This design was run with a modified .lib file in place of the original IHP SG13G2 PDK's. Gate delays, capacitances and power were changed (see the excerpt below), so these are not the results of the original IHP SG13G2. The PDK's .lef, .gds and wire RC files are unchanged.

## config.mk

```make
export PLATFORM = ihp-sg13g2
export DESIGN_NAME = add_round_key_param
export DESIGN_NICKNAME = d
export VERILOG_FILES = /design/src/rtl/add_round_key_param.sv
export SDC_FILE = /design/constraint.sdc
export NUM_CORES = 1
export LEC_CHECK = 0
export ABC_AREA = 1
export BUFFER_PORTS_ARGS = -buffer_cell sg13g2_buf_4
export CELL_PAD_IN_SITES_DETAIL_PLACEMENT = 1
export CELL_PAD_IN_SITES_GLOBAL_PLACEMENT = 2
export CORE_MARGIN = 24
export CORE_UTILIZATION = 30
export DETAILED_ROUTE_END_ITERATION = 16
export LIB_FILES = /design/modified/sg13g2_stdcell_typ_1p20V_25C.lib
export PLACE_DENSITY = 0.78
export SLEW_MARGIN = 20
export SYNTH_ARGS = -nofsm -noshare
export SYNTH_HDL_FRONTEND = slang
export SYNTH_SLANG_ARGS = --single-unit
```

## constraint.sdc

```tcl
create_clock -name ap_clk -period 1.3 [get_ports ap_clk]
set_input_delay 0.13 -clock ap_clk [delete_from_list [all_inputs] [get_ports ap_clk]]
set_output_delay 0.13 -clock ap_clk [all_outputs]
set_load 0.1 [all_outputs]
```

## src/rtl/add_round_key_param.sv

```systemverilog
// AddRoundKey over a dual-port state RAM and four per-row key ports, one column every 4 cycles.
// Define ARK_ROUND_CHECK_EN to reject round indices above NR_MAX (reported on ap_err).
module add_round_key_param #(
    parameter int DATA_W     = 32,
    parameter int KEY_W      = 8,
    parameter int NB         = 4,
    parameter int SA_W       = 5,
    parameter int KA_W       = 9,
    parameter int KEY_STRIDE = 120,
    parameter int N_W        = 6,
    parameter int NR_MAX     = 14
) (
    input  logic              ap_clk,
    input  logic              ap_rst,
    input  logic              ap_start,
    output logic              ap_done,
    output logic              ap_idle,
    output logic              ap_ready,
    output logic              ap_err,
    input  logic [N_W-1:0]    n,
    output logic [SA_W-1:0]   statemt_address0,
    output logic              statemt_ce0,
    output logic              statemt_we0,
    output logic [DATA_W-1:0] statemt_d0,
    input  logic [DATA_W-1:0] statemt_q0,
    output logic [SA_W-1:0]   statemt_address1,
    output logic              statemt_ce1,
    output logic              statemt_we1,
    output logic [DATA_W-1:0] statemt_d1,
    input  logic [DATA_W-1:0] statemt_q1,
    output logic [KA_W-1:0]   key_address0,
    output logic              key_ce0,
    input  logic [KEY_W-1:0]  key_q0,
    output logic [KA_W-1:0]   key_address1,
    output logic              key_ce1,
    input  logic [KEY_W-1:0]  key_q1,
    output logic [KA_W-1:0]   key_address2,
    output logic              key_ce2,
    input  logic [KEY_W-1:0]  key_q2,
    output logic [KA_W-1:0]   key_address3,
    output logic              key_ce3,
    input  logic [KEY_W-1:0]  key_q3
);

    // Column counter must reach NB itself to signal completion.
    localparam int J_W = $clog2(NB + 1);

    typedef enum logic [4:0] {
        IDLE = 5'b00001,
        CHK  = 5'b00010,
        RD   = 5'b00100,
        WA   = 5'b01000,
        WB   = 5'b10000
    } state_t;

    localparam logic [KA_W-1:0] ROW1_OFF = KA_W'(KEY_STRIDE);
    localparam logic [KA_W-1:0] ROW2_OFF = KA_W'(2 * KEY_STRIDE);
    localparam logic [KA_W-1:0] ROW3_OFF = KA_W'(3 * KEY_STRIDE);
    localparam logic [J_W-1:0]  J_END    = J_W'(NB);

    state_t            state_q, state_d;
    logic [J_W-1:0]    j_q, j_d;
    logic [KA_W-1:0]   base_q, base_d;
    logic [DATA_W-1:0] cap0_q, cap0_d, cap1_q, cap1_d;
    logic [DATA_W-1:0] x2_q, x2_d, x3_q, x3_d;
    logic              err_q, err_d;
    logic              col_done;
    logic              bad_round;
    logic [SA_W-1:0]   col_base;
    logic [KA_W-1:0]   key_col;

    assign col_done = (j_q == J_END);
    assign col_base = SA_W'({j_q, 2'b00});
    assign key_col  = base_q + KA_W'(j_q);

`ifdef ARK_ROUND_CHECK_EN
    assign bad_round = (32'(n) > 32'(NR_MAX));
`else
    assign bad_round = 1'b0;
`endif

    always_ff @(posedge ap_clk) begin
        if (ap_rst) begin
            state_q <= IDLE;
            j_q     <= '0;
            base_q  <= '0;
            cap0_q  <= '0;
            cap1_q  <= '0;
            x2_q    <= '0;
            x3_q    <= '0;
            err_q   <= 1'b0;
        end else begin
            state_q <= state_d;
            j_q     <= j_d;
            base_q  <= base_d;
            cap0_q  <= cap0_d;
            cap1_q  <= cap1_d;
            x2_q    <= x2_d;
            x3_q    <= x3_d;
            err_q   <= err_d;
        end
    end

    always_comb begin
        state_d = state_q;
        j_d     = j_q;
        base_d  = base_q;
        cap0_d  = cap0_q;
        cap1_d  = cap1_q;
        x2_d    = x2_q;
        x3_d    = x3_q;
        err_d   = 1'b0;
        unique case (state_q)
            IDLE: begin
                if (ap_start) begin
                    state_d = CHK;
                    base_d  = KA_W'(32'(n) * 32'(NB));
                    // A rejected round skips straight to the completion check.
                    j_d     = bad_round ? J_END : '0;
                    err_d   = bad_round;
                end
            end
            CHK: state_d = col_done ? IDLE : RD;
            RD: begin
                state_d = WA;
                cap0_d  = statemt_q0;
                cap1_d  = statemt_q1;
            end
            WA: begin
                state_d = WB;
                x2_d    = statemt_q0 ^ DATA_W'(key_q2);
                x3_d    = statemt_q1 ^ DATA_W'(key_q3);
            end
            WB: begin
                state_d = CHK;
                j_d     = j_q + J_W'(1);
            end
            default: state_d = IDLE;
        endcase
    end

    always_comb begin
        statemt_address0 = '0;
        statemt_address1 = '0;
        statemt_ce0      = 1'b0;
        statemt_ce1      = 1'b0;
        statemt_we0      = 1'b0;
        statemt_we1      = 1'b0;
        statemt_d0       = '0;
        statemt_d1       = '0;
        key_address0     = '0;
        key_address1     = '0;
        key_address2     = '0;
        key_address3     = '0;
        key_ce0          = 1'b0;
        key_ce1          = 1'b0;
        key_ce2          = 1'b0;
        key_ce3          = 1'b0;
        unique case (state_q)
            CHK: begin
                if (!col_done) begin
                    statemt_address0 = col_base;
                    statemt_address1 = col_base | SA_W'(1);
                    statemt_ce0      = 1'b1;
                    statemt_ce1      = 1'b1;
                end
            end
            RD: begin
                statemt_address0 = col_base | SA_W'(2);
                statemt_address1 = col_base | SA_W'(3);
                statemt_ce0      = 1'b1;
                statemt_ce1      = 1'b1;
                key_address0     = key_col;
                key_address1     = key_col + ROW1_OFF;
                key_address2     = key_col + ROW2_OFF;
                key_address3     = key_col + ROW3_OFF;
                key_ce0          = 1'b1;
                key_ce1          = 1'b1;
                key_ce2          = 1'b1;
                key_ce3          = 1'b1;
            end
            WA: begin
                statemt_address0 = col_base;
                statemt_address1 = col_base | SA_W'(1);
                statemt_ce0      = 1'b1;
                statemt_ce1      = 1'b1;
                statemt_we0      = 1'b1;
                statemt_we1      = 1'b1;
                statemt_d0       = cap0_q ^ DATA_W'(key_q0);
                statemt_d1       = cap1_q ^ DATA_W'(key_q1);
            end
            WB: begin
                statemt_address0 = col_base | SA_W'(2);
                statemt_address1 = col_base | SA_W'(3);
                statemt_ce0      = 1'b1;
                statemt_ce1      = 1'b1;
                statemt_we0      = 1'b1;
                statemt_we1      = 1'b1;
                statemt_d0       = x2_q;
                statemt_d1       = x3_q;
            end
            default: ;
        endcase
    end

    assign ap_ready = (state_q == CHK) && col_done;
    assign ap_idle  = (state_q == IDLE) && !ap_start;
    assign ap_done  = ap_ready || ap_idle;
    assign ap_err   = (state_q == CHK) && err_q;

endmodule
```

## ihp-sg13g2_excerpts/config.mk

```make
# Excerpt of ihp-sg13g2/config.mk
# The design's config.mk overrides what is set with ?=.
export DONT_USE_CELLS += \
sg13g2_lgcp_1 \
sg13g2_sighold \
sg13g2_slgcp_1 \
sg13g2_dfrbp_2
export MIN_ROUTING_LAYER    ?= Metal2
export MAX_ROUTING_LAYER    ?= Metal5
```

## ihp-sg13g2_excerpts/tech.lef

```lef
# Excerpt of ihp-sg13g2/lef/sg13g2_tech.lef
LAYER Metal2
  TYPE ROUTING ;
  DIRECTION VERTICAL ;
  PITCH 0.48 ;
  WIDTH 0.20 ;
END Metal2
LAYER Metal3
  TYPE ROUTING ;
  DIRECTION HORIZONTAL ;
  PITCH 0.42 ;
  WIDTH 0.20 ;
END Metal3
LAYER Metal4
  TYPE ROUTING ;
  DIRECTION VERTICAL ;
  PITCH 0.48 ;
  WIDTH 0.20 ;
END Metal4
LAYER Metal5
  TYPE ROUTING ;
  DIRECTION HORIZONTAL ;
  PITCH 0.42 ;
  WIDTH 0.20 ;
END Metal5
# Excerpt of ihp-sg13g2/lef/sg13g2_stdcell.lef
SITE CoreSite
  CLASS CORE ;
  SIZE 0.48 BY 3.78 ;
END CoreSite
```

## ihp-sg13g2_excerpts/setRC.tcl

```tcl
# Excerpt of ihp-sg13g2/setRC.tcl
# kohm/um and pF/um, for estimates until the routed wires are extracted.
set_layer_rc -layer Metal2 -resistance 2.53519E-03 -capacitance 1.69121E-04
set_layer_rc -layer Metal3 -resistance 1.54329E-03 -capacitance 1.82832E-04
set_layer_rc -layer Metal4 -resistance 6.31424E-04 -capacitance 1.66454E-04
set_layer_rc -layer Metal5 -resistance 6.84051E-04 -capacitance 8.57431E-05
set_wire_rc -signal -resistance 2.07259E-03 -capacitance 1.73072E-04
set_wire_rc -clock -resistance 2.48603E-03 -capacitance 1.44812E-04
```

## ihp-sg13g2_excerpts/modified/cells.lib

```liberty
/* Modified .lib (not the original IHP SG13G2 values) */
/* An excerpt, not the whole library; the values are the modified ones that the flow read. Cells:
   for some kinds of gate, the type with the most instances after synthesis of run 1. It also covers
   part of the worst setup path after layout of run 1. Delay tables are given for some arcs of that
   path, cut to the rows and columns near its slews and loads. Where several tables fit an arc's
   edges, the slowest sets its delay; tables that set no delay on this path are left out. Further
   tables are examples, with their first few index points only. Other cells, attributes and tables
   are omitted. */
/* /design/modified/sg13g2_stdcell_typ_1p20V_25C.lib (modified) */
library (sg13g2_stdcell_typ_1p20V_25C) {
  delay_model : table_lookup;
  capacitive_load_unit (1,pf);
  leakage_power_unit : "1pW";
  time_unit : "1ns";
  voltage_unit : "1V";
  nom_voltage : 1.2;
  power_lut_template (POWER_7x7ds1) {
    variable_1 : input_transition_time;
    variable_2 : total_output_net_capacitance;
  }
  lu_table_template (TIMING_DELAY_7x7ds1) {
    variable_1 : input_net_transition;
    variable_2 : total_output_net_capacitance;
  }
  power_lut_template (passive_POWER_7x1ds1) {
    variable_1 : input_transition_time;
  }
  cell (sg13g2_a21oi_1) {
    area : 9.072;
    cell_leakage_power : 58.3833;
    pin (Y) {
      direction : "output";
      function : "!((A1*A2)+B1)";
      max_capacitance : 0.3;
      timing () {
        related_pin : "A1";
        timing_sense : negative_unate;
        timing_type : combinational;
        cell_rise (TIMING_DELAY_7x7ds1) {
          index_1 ("0.0186, 0.0966, 0.174");
          index_2 ("0.001, 0.0234");
          values ( \
            "0.0628597, 0.239462", \
            "0.0973481, 0.282957", \
            "0.116227, 0.319526" \
          );
        }
      }
      internal_power () {
        related_pin : "B1";
        rise_power (POWER_7x7ds1) {
          index_1 ("0.0186, 0.0966, 0.174");
          index_2 ("0.001, 0.0234, 0.039");
          values ( \
            "0.00310874, 0.003729, 0.00367178", \
            "0.00302634, 0.00338401, 0.00345059", \
            "0.00323981, 0.0032779, 0.00336038" \
          );
        }
      }
    }
    pin (A1) {
      direction : "input";
      capacitance : 0.00458116;
      rise_capacitance : 0.0045386;
      fall_capacitance : 0.00462372;
    }
    pin (A2) {
      direction : "input";
      capacitance : 0.00463522;
      rise_capacitance : 0.00470565;
      fall_capacitance : 0.0045648;
    }
    pin (B1) {
      direction : "input";
      capacitance : 0.004375;
      rise_capacitance : 0.00448218;
      fall_capacitance : 0.00426784;
    }
  }
  cell (sg13g2_buf_1) {
    area : 7.2576;
    cell_leakage_power : 73.9124;
    pin (X) {
      direction : "output";
      function : "A";
      max_capacitance : 0.3;
    }
    pin (A) {
      direction : "input";
      capacitance : 0.0026029;
      rise_capacitance : 0.00263664;
      fall_capacitance : 0.00256916;
    }
  }
  cell (sg13g2_buf_2) {
    area : 9.072;
    pin (X) {
      direction : "output";
      function : "A";
      max_capacitance : 0.6;
      timing () {
        related_pin : "A";
        timing_sense : positive_unate;
        timing_type : combinational;
        cell_fall (TIMING_DELAY_7x7ds1) {
          index_1 ("0.0186, 0.0966");
          index_2 ("0.001, 0.0468");
          values ( \
            "0.0518905, 0.104183", \
            "0.0827294, 0.136127" \
          );
        }
      }
    }
    pin (A) {
      direction : "input";
      capacitance : 0.00301215;
      rise_capacitance : 0.00306245;
      fall_capacitance : 0.00296185;
    }
  }
  cell (sg13g2_buf_4) {
    area : 14.5152;
    pin (X) {
      direction : "output";
      function : "A";
      max_capacitance : 1.2;
      timing () {
        related_pin : "A";
        timing_sense : positive_unate;
        timing_type : combinational;
        cell_fall (TIMING_DELAY_7x7ds1) {
          index_1 ("0.0186, 0.0966, 0.174");
          index_2 ("0.0936, 0.156, 0.2592");
          values ( \
            "0.107649, 0.13775, 0.186975", \
            "0.140297, 0.170531, 0.219688", \
            "0.163048, 0.193255, 0.24246" \
          );
        }
      }
    }
    pin (A) {
      direction : "input";
      capacitance : 0.00425747;
      rise_capacitance : 0.00443808;
      fall_capacitance : 0.00407688;
    }
  }
  cell (sg13g2_dfrbpq_1) {
    area : 48.9888;
    cell_leakage_power : 357.361;
    pin (Q) {
      direction : "output";
      function : "IQ";
      max_capacitance : 0.3;
    }
    pin (CLK) {
      direction : "input";
      capacitance : 0.00373907;
      rise_capacitance : 0.00400862;
      fall_capacitance : 0.00342459;
      internal_power () {
        rise_power (passive_POWER_7x1ds1) {
          index_1 ("0.0186, 0.0966, 0.174");
          values ( \
            "0.017233, 0.0166304, 0.0166716" \
          );
        }
      }
    }
    pin (D) {
      direction : "input";
      capacitance : 0.00191649;
      rise_capacitance : 0.00190287;
      fall_capacitance : 0.00193012;
    }
    pin (RESET_B) {
      direction : "input";
      capacitance : 0.00686699;
      rise_capacitance : 0.0068804;
      fall_capacitance : 0.00685581;
    }
    ff (IQ,IQN) {
      clear : "RESET_B'";
      clocked_on : "CLK";
      next_state : "D";
    }
  }
  cell (sg13g2_dfrbpq_2) {
    area : 50.8032;
    pin (Q) {
      direction : "output";
      function : "IQ";
      max_capacitance : 0.6;
      timing () {
        related_pin : "CLK";
        timing_sense : non_unate;
        timing_type : rising_edge;
        cell_rise (TIMING_DELAY_7x7ds1) {
          index_1 ("0.0186, 0.0966, 0.174");
          index_2 ("0.001, 0.0468, 0.078");
          values ( \
            "0.142357, 0.203358, 0.240383", \
            "0.174274, 0.235267, 0.272264", \
            "0.196108, 0.257088, 0.29405" \
          );
        }
      }
    }
    pin (CLK) {
      direction : "input";
      capacitance : 0.00375173;
      rise_capacitance : 0.00402174;
      fall_capacitance : 0.00343671;
    }
    pin (D) {
      direction : "input";
      capacitance : 0.00192143;
      rise_capacitance : 0.001908;
      fall_capacitance : 0.00193487;
    }
    pin (RESET_B) {
      direction : "input";
      capacitance : 0.00692647;
      rise_capacitance : 0.00694046;
      fall_capacitance : 0.00691482;
    }
    ff (IQ,IQN) {
      clear : "RESET_B'";
      clocked_on : "CLK";
      next_state : "D";
    }
  }
  cell (sg13g2_inv_1) {
    area : 5.4432;
    cell_leakage_power : 68.0435;
    pin (Y) {
      direction : "output";
      function : "!(A)";
      max_capacitance : 0.3;
      timing () {
        related_pin : "A";
        timing_sense : negative_unate;
        timing_type : combinational;
        cell_rise (TIMING_DELAY_7x7ds1) {
          index_1 ("0.0186, 0.0966");
          index_2 ("0.001, 0.0234");
          values ( \
            "0.0289962, 0.119705", \
            "0.0561651, 0.179604" \
          );
        }
      }
    }
    pin (A) {
      direction : "input";
      capacitance : 0.00329757;
      rise_capacitance : 0.00335708;
      fall_capacitance : 0.00323807;
    }
  }
  cell (sg13g2_mux2_1) {
    area : 18.144;
    cell_leakage_power : 184.754;
    pin (X) {
      direction : "output";
      function : "(!S*A0)+(S*A1)";
      max_capacitance : 0.3;
      timing () {
        related_pin : "A0";
        timing_sense : positive_unate;
        timing_type : combinational;
        cell_rise (TIMING_DELAY_7x7ds1) {
          index_1 ("0.0186, 0.0966, 0.174");
          index_2 ("0.001, 0.0234");
          values ( \
            "0.0614324, 0.116346", \
            "0.0890472, 0.144219", \
            "0.107839, 0.163705" \
          );
        }
      }
    }
    pin (A0) {
      direction : "input";
      capacitance : 0.00291958;
      rise_capacitance : 0.00296416;
      fall_capacitance : 0.00287498;
    }
    pin (A1) {
      direction : "input";
      capacitance : 0.00302884;
      rise_capacitance : 0.00307325;
      fall_capacitance : 0.00298444;
    }
    pin (S) {
      direction : "input";
      capacitance : 0.00530283;
      rise_capacitance : 0.00535142;
      fall_capacitance : 0.00525423;
    }
  }
  cell (sg13g2_nand2_1) {
    area : 7.2576;
    cell_leakage_power : 50.3723;
    pin (Y) {
      direction : "output";
      function : "!(A*B)";
      max_capacitance : 0.3;
    }
    pin (A) {
      direction : "input";
      capacitance : 0.00409802;
      rise_capacitance : 0.00415725;
      fall_capacitance : 0.00403879;
    }
    pin (B) {
      direction : "input";
      capacitance : 0.00422893;
      rise_capacitance : 0.00439636;
      fall_capacitance : 0.00406148;
    }
  }
  cell (sg13g2_nand2_2) {
    area : 10.8864;
    pin (Y) {
      direction : "output";
      function : "!(A*B)";
      max_capacitance : 0.6;
      timing () {
        related_pin : "B";
        timing_sense : negative_unate;
        timing_type : combinational;
        cell_fall (TIMING_DELAY_7x7ds1) {
          index_1 ("0.0186, 0.0966, 0.174");
          index_2 ("0.001, 0.0468");
          values ( \
            "0.0372292, 0.147835", \
            "0.0636646, 0.18887", \
            "0.0785062, 0.22389" \
          );
        }
      }
    }
    pin (A) {
      direction : "input";
      capacitance : 0.0079401;
      rise_capacitance : 0.00807159;
      fall_capacitance : 0.00780862;
    }
    pin (B) {
      direction : "input";
      capacitance : 0.00811264;
      rise_capacitance : 0.00845228;
      fall_capacitance : 0.00777301;
    }
  }
  cell (sg13g2_nor2_1) {
    area : 7.2576;
    cell_leakage_power : 77.9481;
    pin (Y) {
      direction : "output";
      function : "!(A+B)";
      max_capacitance : 0.3;
    }
    pin (A) {
      direction : "input";
      capacitance : 0.00367922;
      rise_capacitance : 0.00364474;
      fall_capacitance : 0.00371371;
    }
    pin (B) {
      direction : "input";
      capacitance : 0.00353206;
      rise_capacitance : 0.00362125;
      fall_capacitance : 0.00344286;
    }
  }
  cell (sg13g2_nor2_2) {
    area : 10.8864;
    pin (Y) {
      direction : "output";
      function : "!(A+B)";
      max_capacitance : 0.3;
      timing () {
        related_pin : "B";
        timing_sense : negative_unate;
        timing_type : combinational;
        cell_rise (TIMING_DELAY_7x7ds1) {
          index_1 ("0.0186, 0.0966");
          index_2 ("0.001, 0.0234, 0.039");
          values ( \
            "0.0273336, 0.0873991, 0.127578", \
            "0.0453947, 0.117253, 0.158334" \
          );
        }
      }
    }
    pin (A) {
      direction : "input";
      capacitance : 0.00702202;
      rise_capacitance : 0.0069667;
      fall_capacitance : 0.00707734;
    }
    pin (B) {
      direction : "input";
      capacitance : 0.00678123;
      rise_capacitance : 0.00695886;
      fall_capacitance : 0.00660359;
    }
  }
  cell (sg13g2_o21ai_1) {
    area : 9.072;
    cell_leakage_power : 68.3856;
    pin (Y) {
      direction : "output";
      function : "!((A1+A2)*B1)";
      max_capacitance : 0.3;
      timing () {
        related_pin : "A2";
        timing_sense : negative_unate;
        timing_type : combinational;
        cell_rise (TIMING_DELAY_7x7ds1) {
          index_1 ("0.0186, 0.0966, 0.174, 0.3294");
          index_2 ("0.001, 0.0234");
          values ( \
            "0.0573141, 0.212037", \
            "0.0861395, 0.246952", \
            "0.106371, 0.281059", \
            "0.135559, 0.344462" \
          );
        }
      }
      internal_power () {
        related_pin : "B1";
        rise_power (POWER_7x7ds1) {
          index_1 ("0.0186, 0.0966, 0.174");
          index_2 ("0.001, 0.0234");
          values ( \
            "0.00246838, 0.00321691", \
            "0.00224484, 0.0028729", \
            "0.00246096, 0.00266206" \
          );
        }
      }
    }
    pin (A1) {
      direction : "input";
      capacitance : 0.00357384;
      rise_capacitance : 0.00367203;
      fall_capacitance : 0.00347566;
    }
    pin (A2) {
      direction : "input";
      capacitance : 0.00354104;
      rise_capacitance : 0.00373919;
      fall_capacitance : 0.00334288;
    }
    pin (B1) {
      direction : "input";
      capacitance : 0.00340221;
      rise_capacitance : 0.0034976;
      fall_capacitance : 0.00330682;
    }
  }
  cell (sg13g2_tiehi) {
    area : 7.2576;
    cell_leakage_power : 33.0977;
    pin (L_HI) {
      direction : "output";
      function : "1";
    }
  }
  cell (sg13g2_xnor2_1) {
    area : 14.5152;
    pin (Y) {
      direction : "output";
      function : "!(A^B)";
      max_capacitance : 0.3;
      timing () {
        related_pin : "A";
        timing_sense : positive_unate;
        timing_type : combinational;
        when : "B";
        cell_fall (TIMING_DELAY_7x7ds1) {
          index_1 ("0.0186, 0.0966, 0.174");
          index_2 ("0.001, 0.0234");
          values ( \
            "0.0583783, 0.137719", \
            "0.0875219, 0.167029", \
            "0.106743, 0.186642" \
          );
        }
      }
    }
    pin (A) {
      direction : "input";
      capacitance : 0.0075332;
      rise_capacitance : 0.00757767;
      fall_capacitance : 0.00748872;
    }
    pin (B) {
      direction : "input";
      capacitance : 0.00681834;
      rise_capacitance : 0.00684688;
      fall_capacitance : 0.00678979;
    }
  }
  cell (sg13g2_xor2_1) {
    area : 14.5152;
    cell_leakage_power : 101.649;
    pin (X) {
      direction : "output";
      function : "(A^B)";
      max_capacitance : 0.3;
    }
    pin (A) {
      direction : "input";
      capacitance : 0.00769866;
      rise_capacitance : 0.00779029;
      fall_capacitance : 0.00760702;
    }
    pin (B) {
      direction : "input";
      capacitance : 0.00688172;
      rise_capacitance : 0.00699047;
      fall_capacitance : 0.00677296;
    }
  }
}
```

The following results are with the modified .lib, not the original.
# Cells and area after synthesis of run 1, for the excerpt's cell types
[synth_cell_usage]
columns = ["cell", "count", "total_area_um2"]
rows = [
  ["o21ai_1", 190, 1723.7],
  ["inv_1", 166, 903.6],
  ["dfrbpq_1", 142, 6956.4],
  ["a21oi_1", 138, 1251.9],
  ["buf_1", 65, 471.7],
  ["nand2_1", 57, 413.7],
  ["nor2_1", 38, 275.8],
  ["xor2_1", 33, 479.0],
  ["buf_2", 19, 172.4],
  ["xnor2_1", 9, 130.6],
  ["nand2_2", 6, 65.3],
  ["nor2_2", 4, 43.5],
  ["mux2_1", 1, 18.1],
  ["tiehi", 1, 7.3],
  ["other types (12)", 49, 518.3],
  ["total", 918, 13431.4],
]

# Cell delays on the worst setup path of the routed design of run 1
# Extracted parasitics: loads include the wires, and delays are computed at the effective capacitance, not at the whole load.
[layout_path_start]
path_kind = "register to output"
launch_clock_arrival_ns = 0.3259
[layout_path_arcs]
columns = ["cell", "arc", "edges", "wire_delay_in_ns", "input_transition_ns", "fanout", "load_cap_pF", "cell_delay_ns", "out_arrival_ns"]
rows = [
  ["dfrbpq_2", "CLK -> Q", "rise -> rise", 0.0000, 0.0257, 2, 0.0132, 0.1614, 0.4874],
  ["nand2_2", "B -> Y", "rise -> fall", 0.0001, 0.0342, 3, 0.0234, 0.0979, 0.5854],
  ["buf_2", "A -> X", "fall -> fall", 0.0002, 0.0900, 3, 0.0248, 0.1077, 0.6933],
  ["xnor2_1", "A -> Y", "fall -> fall", 0.0002, 0.0434, 2, 0.0149, 0.1167, 0.8102],
  ["buf_2", "A -> X", "fall -> fall", 0.0002, 0.0853, 3, 0.0340, 0.1163, 0.9267],
  ["nor2_2", "B -> Y", "fall -> rise", 0.0005, 0.0553, 2, 0.0196, 0.0901, 1.0174],
  ["nand2_2", "B -> Y", "rise -> fall", 0.0002, 0.0878, 2, 0.0210, 0.1147, 1.1323],
  ["o21ai_1", "A2 -> Y", "fall -> rise", 0.0003, 0.1002, 2, 0.0161, 0.1956, 1.3282],
  ["o21ai_1", "A2 -> Y", "rise -> fall", 0.0003, 0.1874, 1, 0.0108, 0.1285, 1.4570],
  ["buf_4", "A -> X", "fall -> fall", 0.0002, 0.0881, 1, 0.1088, 0.1420, 1.5992],
]
[layout_path_end]
t_arrival_ns = 1.6024
required_time_ns = 1.1700
path_slack_ns = -0.4324

The following results are with the modified .lib, not the original.
==> results of run 1 <==
worst paths after layout:
check                  start              end  slack (ns)  cells after the start
hold reg to reg      x2_q[5]          x2_q[5]        0.31                      2
hold / removal          n[1]        base_q[3]        0.02                      3
setup / recovery      j_q[2]  key_address1[8]       -0.43                      9
setup reg to reg  state_q[0]         x2_q[20]        0.04                     10
registers in the layout, summed over array words and instances (netlist names):
name / cells
cap1_q: 32
x2_q: 32
cap0_q: 32
base_q: 6
j_q: 3
x3_q: 32
state_q: 5
placed cells by master, fill, tap and decap left out, types with 17 or more instances in the layout:
master                  n
sg13g2_inv_2           25
sg13g2_buf_8          123
sg13g2_nor2_2          30
sg13g2_buf_4          164
sg13g2_xor2_1          33
sg13g2_dlygate4sd3_1   17
sg13g2_tiehi          142
sg13g2_buf_1          125
sg13g2_buf_2           56
sg13g2_nand2_2         61
sg13g2_buf_16          85
sg13g2_o21ai_1        190
sg13g2_inv_1          138
sg13g2_a21oi_1        134
sg13g2_dfrbpq_1       135
metrics by stage:
stage / power, mW / hold WS, ns / util
floorplan: 9.85 / 0.265 / -
global placement: 10.2 / 0.281 / 0.424
detailed placement: 10.2 / 0.282 / 0.424
CTS: 17.6 / 0.00110 / 0.541
global route: 18.1 / 0.000488 / 0.573
finish: 17.7 / 0.0249 / 0.573
layout make-up:
type,instances,share of cell area
Clock buffer,63,0.0679
Inverter,172,0.0422
Multi-Input combinational cell,518,0.208
Sequential cell,142,0.277
Tie cell,144,0.0416
Timing Repair Buffer,507,0.363
timing repair:
| item | in CTS | in global routing |
|---|---|---|
| pin swaps | 69 | 50 |
| setup endpoints to repair | 120 | 180 |
| setup buffers | 101 | 57 |
| hold buffers | 12 | 5 |
| endpoints found under the hold margin | 17 | 6 |
| gates resized for setup | 291 | 121 |
where the power goes:
group | internal, mW | switching [mW]
clock | 5.29 | 1.96
combinational | 0.564 | 0.566
sequential | 9.32 | 0.0225
total | 15.2 | 2.55
metal layers:
layer | share of wire | GRT usage | vias up
Metal1 | - | - | 4165
Metal2 | 0.59 | 0.203 | 3798
Metal3 | 0.39 | 0.121 | 95
Metal4 | 0.015 | 0.000253 | 0
Metal5 | 0 | 0 | -
cell families after synthesis:
| logic type | Yosys count |
|---|---|
| simple gates | 130 |
| mux | 1 |
| buf+inv | 256 |
| compound gates | 345 |
| other cells | 2 |
| xor+xnor | 42 |
| flops | 142 |
critical path, delay by kind of cell, from the launching register on:
kind | cells | cell delay [ns]
buffers and inverters | 3 | 0.37
AO/OA/AOI/OAI | 2 | 0.33
AND/OR/NAND/NOR | 3 | 0.30
flip-flops | 1 | 0.16
XOR/XNOR | 1 | 0.12
==> results.md, run 1 <==
Status:
- The run finished, with violations left.
- The final reports fail on fanout limit, setup timing.

Timing:
- The setup-violating endpoint count in the final report is between 100 and 150.
- The max-fanout violation count came to 1.
- The fmax is approximately 580 MHz.
- At the pin with the least slew margin, the transition time is between 0.2 and 0.25 ns.
- The final hold violation count is 0.
- The total negative setup slack is -24.02 ns.
- Setup repair after global routing could not meet its margin everywhere.
- After layout, the minimum clock period comes to around 1.7 ns.
- The normalized max-slew margin is 0.914.
- Clock skew on the completed layout was measured at 0.00724 ns.
- The final count of pins violating max slew is 0.
- Once routing completed, OpenROAD measured the worst setup slack at -0.432 ns.
- Dividing the final minimum period by the clock period gives 1.33.

Placement:
- The placed instances occupy a cell area of roughly 19000 um^2.
- The weighted congestion reported at the end of routability-driven placement is ~0.6.
- OpenSTA, run right after detailed placement, puts the worst setup slack at -0.0582 ns.
- During placement, the flow inserted port buffers numbering about 220.
- Including well taps, the total number of placed cells is between 1k and 1.5k.
- The final HPWL from detailed placement is a little under 30 mm.

Routing:
- The number of DRC markers after the initial detailed-route iteration is 377.
- The post-detailed-routing wire length is around 45 mm.
- For this block, wires on Metal2 add up to 26.8 mm.
- The post-detailed-route count of antenna-violating nets is 0.
- Dividing the detail-routed wire length by the instance count gives 29.3 um.
- For this run, design rule violations remaining after detail routing come to 0.
- The first-pass detailed-route iteration total is 4.
- In the routed layout, each cell is associated on average with a via count of between 5 and 6.
- The total Metal3 wirelength after detailed routing is around 18 mm.
- The routed design uses a little under 700 um of Metal4 wire.
- The detailed router placed approximately 8.1k vias in this run.

Global routing:
- The aggregate global-route resource usage is 0.0788.
- The via count of the first global-routing pass is between 8k and 9k.
- Entering global routing, the biggest net connects 17 pins.
- The wire length of the first global-routing pass is 61.4 mm.
- The total overflow left after global routing is 0.
- The number of antenna violations at the first check in global routing was 0.

Setup path:
- The cell with the largest stage delay on the worst path is sg13g2_o21ai_1.
- STA classifies the critical path startpoint as a register.
- The kind of critical path is reg -> out.
- Along the worst path, the maximum fanout reaches 3.
- On the worst path, the slowest cell contributes a delay of approximately 0.2 ns.
- The worst setup path is captured at an output pin.
- The arrival time of the worst setup path is ~1.6 ns.
- The critical path goes through nand2_2 -> buf_2 -> xnor2_1 -> buf_2 -> nor2_2 -> nand2_2 -> o21ai_1 -> o21ai_1 -> buf_4.
- The endpoint required time on the critical path is between 1 and 1.5 ns.

Clock network:
- The tree built by TritonCTS fans out to 142 sinks.
- The clock latency reported for the late side of the worst-skew pair is roughly 0.33 ns.
- The clock tree root driver cell is sg13g2_buf_8.
- Clock-pin slew was measured on the worst setup and hold paths at 0.03 ns.
- The number of clock buffers added by TritonCTS is between 40 and 50.
- The number of H-tree levels is 5.
- TritonCTS built the clock tree.
- The clock passes through at most 3 buffers.

Yosys:
- The number of synthesized register bits is 142.
- The share of synthesized area in the top cell type comes to 0.518.
- In the post-synthesis netlist, the biggest area contributors are sg13g2_dfrbpq_1, sg13g2_o21ai_1, sg13g2_a21oi_1, sg13g2_inv_1, sg13g2_xor2_1.
- The largest total area in the synthesized netlist belongs to sg13g2_dfrbpq_1.
- Dividing the synthesized area by the synthesized cell count gives 14.6 um^2.
- Synthesis produced a little over 900 cells.
- Of the total synthesized cell area, the portion taken by XOR and XNOR cells is 0.0454.
- The number of distinct library cells after synthesis is 26.
- The compound-cell area share of the yosys netlist is 0.236.
- The cell area after technology mapping is around 13000 um^2.
- The mux share of post-synthesis cell area is 0.00135.
- In the synthesized netlist the dominant register cell turns out to be sg13g2_dfrbpq_1.
- By area, the combinational part of the netlist is dominated by compound AO/OA/AOI/OAI gates.
- The post-synthesis simple-gate area fraction is 0.0800.
- The most numerous cell in the Yosys netlist is sg13g2_o21ai_1.
- For this run, the number of Yosys warnings is 1.
- The commonest cells after synthesis are sg13g2_o21ai_1, sg13g2_inv_1, sg13g2_dfrbpq_1, sg13g2_a21oi_1, sg13g2_buf_1.
- The sequential area share after synthesis is 0.518.

Floorplan:
- The top-level port count is 227.
- The effective utilization at floorplan is 0.306.
- The floorplan die height is 260 um.
- The area of the die is slightly below 70000 um^2.
- The floorplan step defined a core boundary enclosing around 44000 um^2.
- The design received a total of 0 well taps at floorplan.
- The number of rows in the core area is 55.
- The width of the die is 260 um.

Final layout:
- The area of the multi-input gates is 5240 um^2.
- The growth of design area from synthesis to finish is 87.2%.
- The area used by sequential logic in the layout is between 6000 and 7000 um^2.
- The filler cells instantiated in the layout total about 2.8k.
- The finished layout holds ~1.5k standard cells, fillers aside.
- In the final layout, the share of cells above drive strength 1 is 0.376.
- After routing the design area is approximately 25000 um^2.
- The total number of nets in the final design is 1639.
- The antenna diode count is 0.

Flow run:
- The number of max-capacitance violations reported is 0.

Power and ir drop:
- The worst ir drop on vdd is between 10 and 15 mV.
- Summed over all cells, the static leakage comes to about 800 nW.
- The areal power density over the cells is 705 nW/um^2.

Worst hold path:
- The path type of the worst min-delay path is in -> reg.
(Power assumes the default switching activity.)
==> run 2: changes to the inputs <==
Settings changed: BUFFER_PORTS_ARGS -buffer_cell sg13g2_buf_4 to -buffer_cell sg13g2_buf_2, CORE_UTILIZATION 30 to 33, PLACE_DENSITY 0.78 to 0.82.
The following results are with the modified .lib, not the original.
==> run 2 against run 1 <==
  * The flow still finishes with violations (fanout limit, setup timing)
  * Non-clock buffer count is 11 higher
  * First-iteration DRC count rose by 67%
  * Worst setup slack got worse by 0.11 ns
  * Critical path type unchanged
  * Critical path depth up 5
  * Via count rose by 9.4%
  * Clock power about the same
  * Design area is 6.5% higher
==> results.md, run 2 (synthesis gave the netlist of run 1 again) <==
Status:
- The run finished, with violations left.
- The checks that failed: fanout limit, setup timing.

Routing:
- The average wire per cell in the routed design is 34.4 um (+17%).
- The first-pass detailed-route iteration total came to 6 (+2).
- The post-detailed-routing wire length came to 53.5 mm (+18%).
- The post-detailed-route count of antenna-violating nets is 0 (unchanged).
- The number of DRC markers after the initial detailed-route iteration is 629 (+67%).
- The count of unresolved DRC violations after routing was 0 (unchanged).
- The per-cell via count in the routed design is 5.66 (+8.6%).
- The total number of vias is 8812 (+9.4%).

Final layout:
- The library cell used most frequently in the layout, excluding fill and tap cells, is sg13g2_o21ai_1.
- The final-layout fill cell count is 2354 (-16%).
- The fraction of final layout cells sized beyond drive strength 1 is 0.369 (-0.00716).
- In the layout the commonest cells are sg13g2_o21ai_1, sg13g2_buf_2, sg13g2_buf_16.
- The antenna diode count is 0 (unchanged).
- The total number of nets in the final design is 1650 (+0.67%).
- Relative to the synthesized area, the layout overhead comes to 99.4%.

Floorplan:
- The width of the die was 250 um (-3.8%).
- The area of the die is 62400 um^2 (-7.4%).
- The top-level port count was 227 (unchanged).
- The total number of tap cells is 0 (unchanged).
- The core region area is 39600 um^2 (-9.8%).
- The floorplan die height was 250 um (-3.8%).
- The effective utilization at floorplan is 0.339 (+0.0331).
- The number of rows in the core area is 52 (-5.5%).

Timing:
- The worst-margin pin slew came to 0.317 ns (+0.101 ns).
- The post-route minimum period is 1.84 ns (+0.110 ns).
- The setup-violating endpoint count in the final report is 129 (+11%).
- The fmax is 543 MHz (-6.0%).
- The final hold violation count came to 0 (unchanged).
- Setup repair after global routing could not meet its margin everywhere.
- The final count of pins violating max slew is 0 (unchanged).
- The share of the clock period used by the worst path after layout was 1.42 (+0.0844).
- The normalized max-slew margin is 0.874 (-0.0402).
- The total negative setup slack came to -34.12 ns (-10.10 ns).
- The worst clock skew on the final layout is 0.0152 ns (+0.00800 ns).
- The max-fanout violation count is 1 (unchanged).
- The slack of the critical path was -0.542 ns (-0.110 ns).
- The worst slack on hold paths is 0.0311 ns (+0.00621 ns).

Power and ir drop:
- The part of the power in combinational logic is 0.064 (about the same).
- The part of the total power dissipated in the clock network was 0.410 (about the same).
- The switching share of power was 0.148 (+0.00424).
- The worst ir drop on vdd was 13.2 mV (+21%).
- The areal power density over the cells came to 663 nW/um^2 (-5.9%).
- The standby leakage power is 627 nW (-21%).
- The internal power consumption came to 15.1 mW (-0.29%).
- The net load switching power is 2.63 mW (+3.2%).
- The relative contribution of sequential cells to total power is 0.526 (about the same).

Global routing:
- The global routing Metal3 resource utilization came to 0.142 (+0.0211).
- The residual overflow from global routing came to 0 (unchanged).
- The Metal4 global-route usage is 0.000975 (+0.000722).
- The maximum number of pins on one net before global-route repair is 17 (unchanged).
- The global-route Metal2 utilization was 0.264 (+0.0613).
- The number of antenna violations at the first check in global routing came to 0 (unchanged).
- The aggregate global-route resource usage is 0.0985 (+0.0197).
- The wire length of the first global-routing pass was 69.3 mm (+13%).
- The via count of the first global-routing pass is 8729 (+2.6%).
- The layer flagged by global routing as most heavily used is Metal2.

Setup path:
- The endpoint required time on the critical path is 1.17 ns (about the same).
- The arrival time of the worst setup path came to 1.71 ns (+0.11 ns).
- The startpoint identified for the worst register-to-register timing path is state_q[0].
- The slowest stage of the critical path belongs to the cell sg13g2_dfrbpq_2.
- The critical path is of the reg -> out type.
- The worst setup path is captured at an output pin.
- The maximum fanout along the worst path was 3 (unchanged).
- The register-to-register path setup slack is -0.08 ns (-0.12 ns).
- The terminus of the critical flop-to-flop path is cap0_q[6].
- On the critical path the largest part of the delay comes from simple AND/OR/NAND/NOR gates.
- The buffering stage count on the worst path with inverters included is 5 (+2).
- The kind of launch point of the worst setup path is a register.
- The maximum single-stage delay on the critical path came to 0.18 ns (-0.02 ns).
- The worst reg2reg path depth was 13 (+3).
- Walking the worst path, the cells encountered are nand2_2 -> nor3_2 -> buf_2 -> nand2_2 -> buf_1 -> nor3_2 -> nor2_2 -> buf_2 -> nor2_2 -> buf_1 -> nor2b_2 -> nor2b_2 -> nor2b_2 -> buf_16.
- The cell repeated most along the worst path is sg13g2_nor2b_2.

Placement:
- The final HPWL from detailed placement came to 31.5 mm (+7.8%).
- The weighted congestion reported at the end of routability-driven placement is 0.595 (+2.2%).
- The count of buffers inserted at the top-level ports is 224 (unchanged).

Clock network:
- The tree is rooted in a sg13g2_buf_8.
- The number of clock sinks is 142 (unchanged).
- The clock transition at the registers of the reported paths was 0.03 ns (about the same).
- The buffer levels on the longest clock path was 3 (unchanged).
- The clock latency reported for the late side of the worst-skew pair is 0.34 ns (about the same).
- TritonCTS built the clock tree.
- The number of buffers created by CTS was 49 (unchanged).
- The number of H-tree levels is 5 (unchanged).

Worst hold path:
- The min-delay analysis places its worst path in the category in -> reg.
- The cell depth of the worst hold path was 3 (unchanged).
- The critical hold path startpoint is statemt_q1[0].
- The path with the worst hold slack has its endpoint at cap1_q[0].

Flow run:
- The number of max-capacitance violations reported is 0 (unchanged).
## run 2: changes by cell type in the layout (fill, tap and decap cells not counted), moves of 2 or more
| cell | before | now |
|---|---|---|
| sg13g2_buf_16 | 85 | 164 |
| sg13g2_buf_2 | 56 | 169 |
| sg13g2_nand2_2 | 61 | 20 |
| sg13g2_a21oi_2 | 5 | 7 |
| sg13g2_buf_8 | 123 | 100 |
| sg13g2_inv_2 | 25 | 23 |
| sg13g2_a21oi_1 | 134 | 132 |
| sg13g2_dfrbpq_1 | 135 | 133 |
| sg13g2_buf_1 | 125 | 119 |
| sg13g2_dlygate4sd3_1 | 17 | 4 |
| sg13g2_inv_4 | 7 | 9 |
| sg13g2_dfrbpq_2 | 7 | 9 |
| sg13g2_buf_4 | 164 | 25 |
| sg13g2_nand2_1 | 2 | 43 |
## run 2: worst max path at each step
stage | startpoint | to | slack [ns] | cells past startpoint
floorplan | state_q[3] | statemt_address1[4] | -0.93 | 9
global placement | state_q[1] | statemt_d0[6] | -0.08 | 9
CTS | base_q[2] | key_address1[8] | -0.35 | 7
finish | j_q[2] | key_address1[7] | -0.54 | 14
detailed placement | base_q[3] | key_address1[7] | -0.12 | 10
global route | j_q[2] | key_address1[7] | -0.66 | 14
## run 2: metrics by stage
step / utilization / worst slack, ns / total power, mW / instances / area (um^2)
global route: 0.676 / -0.657 / 18.1 / 1557 / 26800
CTS: 0.644 / -0.355 / 17.5 / 1510 / 25500
detailed placement: 0.553 / -0.122 / 10.2 / 1388 / 21900
global placement: 0.553 / -0.0821 / 10.2 / 1387 / 21900
finish: 0.676 / -0.542 / 17.8 / 1557 / 26800
floorplan: - / -0.933 / 9.85 / 1060 / 14900
## run 2: metal layers
metal,part of all wire,wire length [um]
Metal5,0.00041,22
Metal3,0.39,20700
Metal2,0.56,30100
Metal4,0.052,2780
## run 2: power groups by stage
stage,combinational [mW],sequential (mW),clock [mW]
after global routing,1.19,9.35,7.55
after global placement,0.777,9.41,0
after CTS,0.900,9.34,7.26
after floorplan,0.437,9.41,0
after detailed placement,0.795,9.41,0
final,1.13,9.35,7.28
## run 2: worst min-delay path: cells and delay by family
family	cells	cell delay (ns)
AO/OA/AOI/OAI	1	0.09
buffers and inverters	2	0.11
## run 2: final cells by class
type	count	area, um^2	area share
Clock buffer	63	1710	0.0637
Inverter	172	1040	0.0388
Multi-Input combinational cell	518	5110	0.191
Sequential cell	142	6970	0.260
Tie cell	144	1050	0.0390
Timing Repair Buffer	518	10900	0.407
## run 2: what timing repair did
action	4_1_cts	5_1_grt
hold endpoints to repair	8	1
hold buffers	3	1
setup buffers	63	76
setup endpoints to repair	140	196
pin swaps	64	79
gates resized for setup	181	140
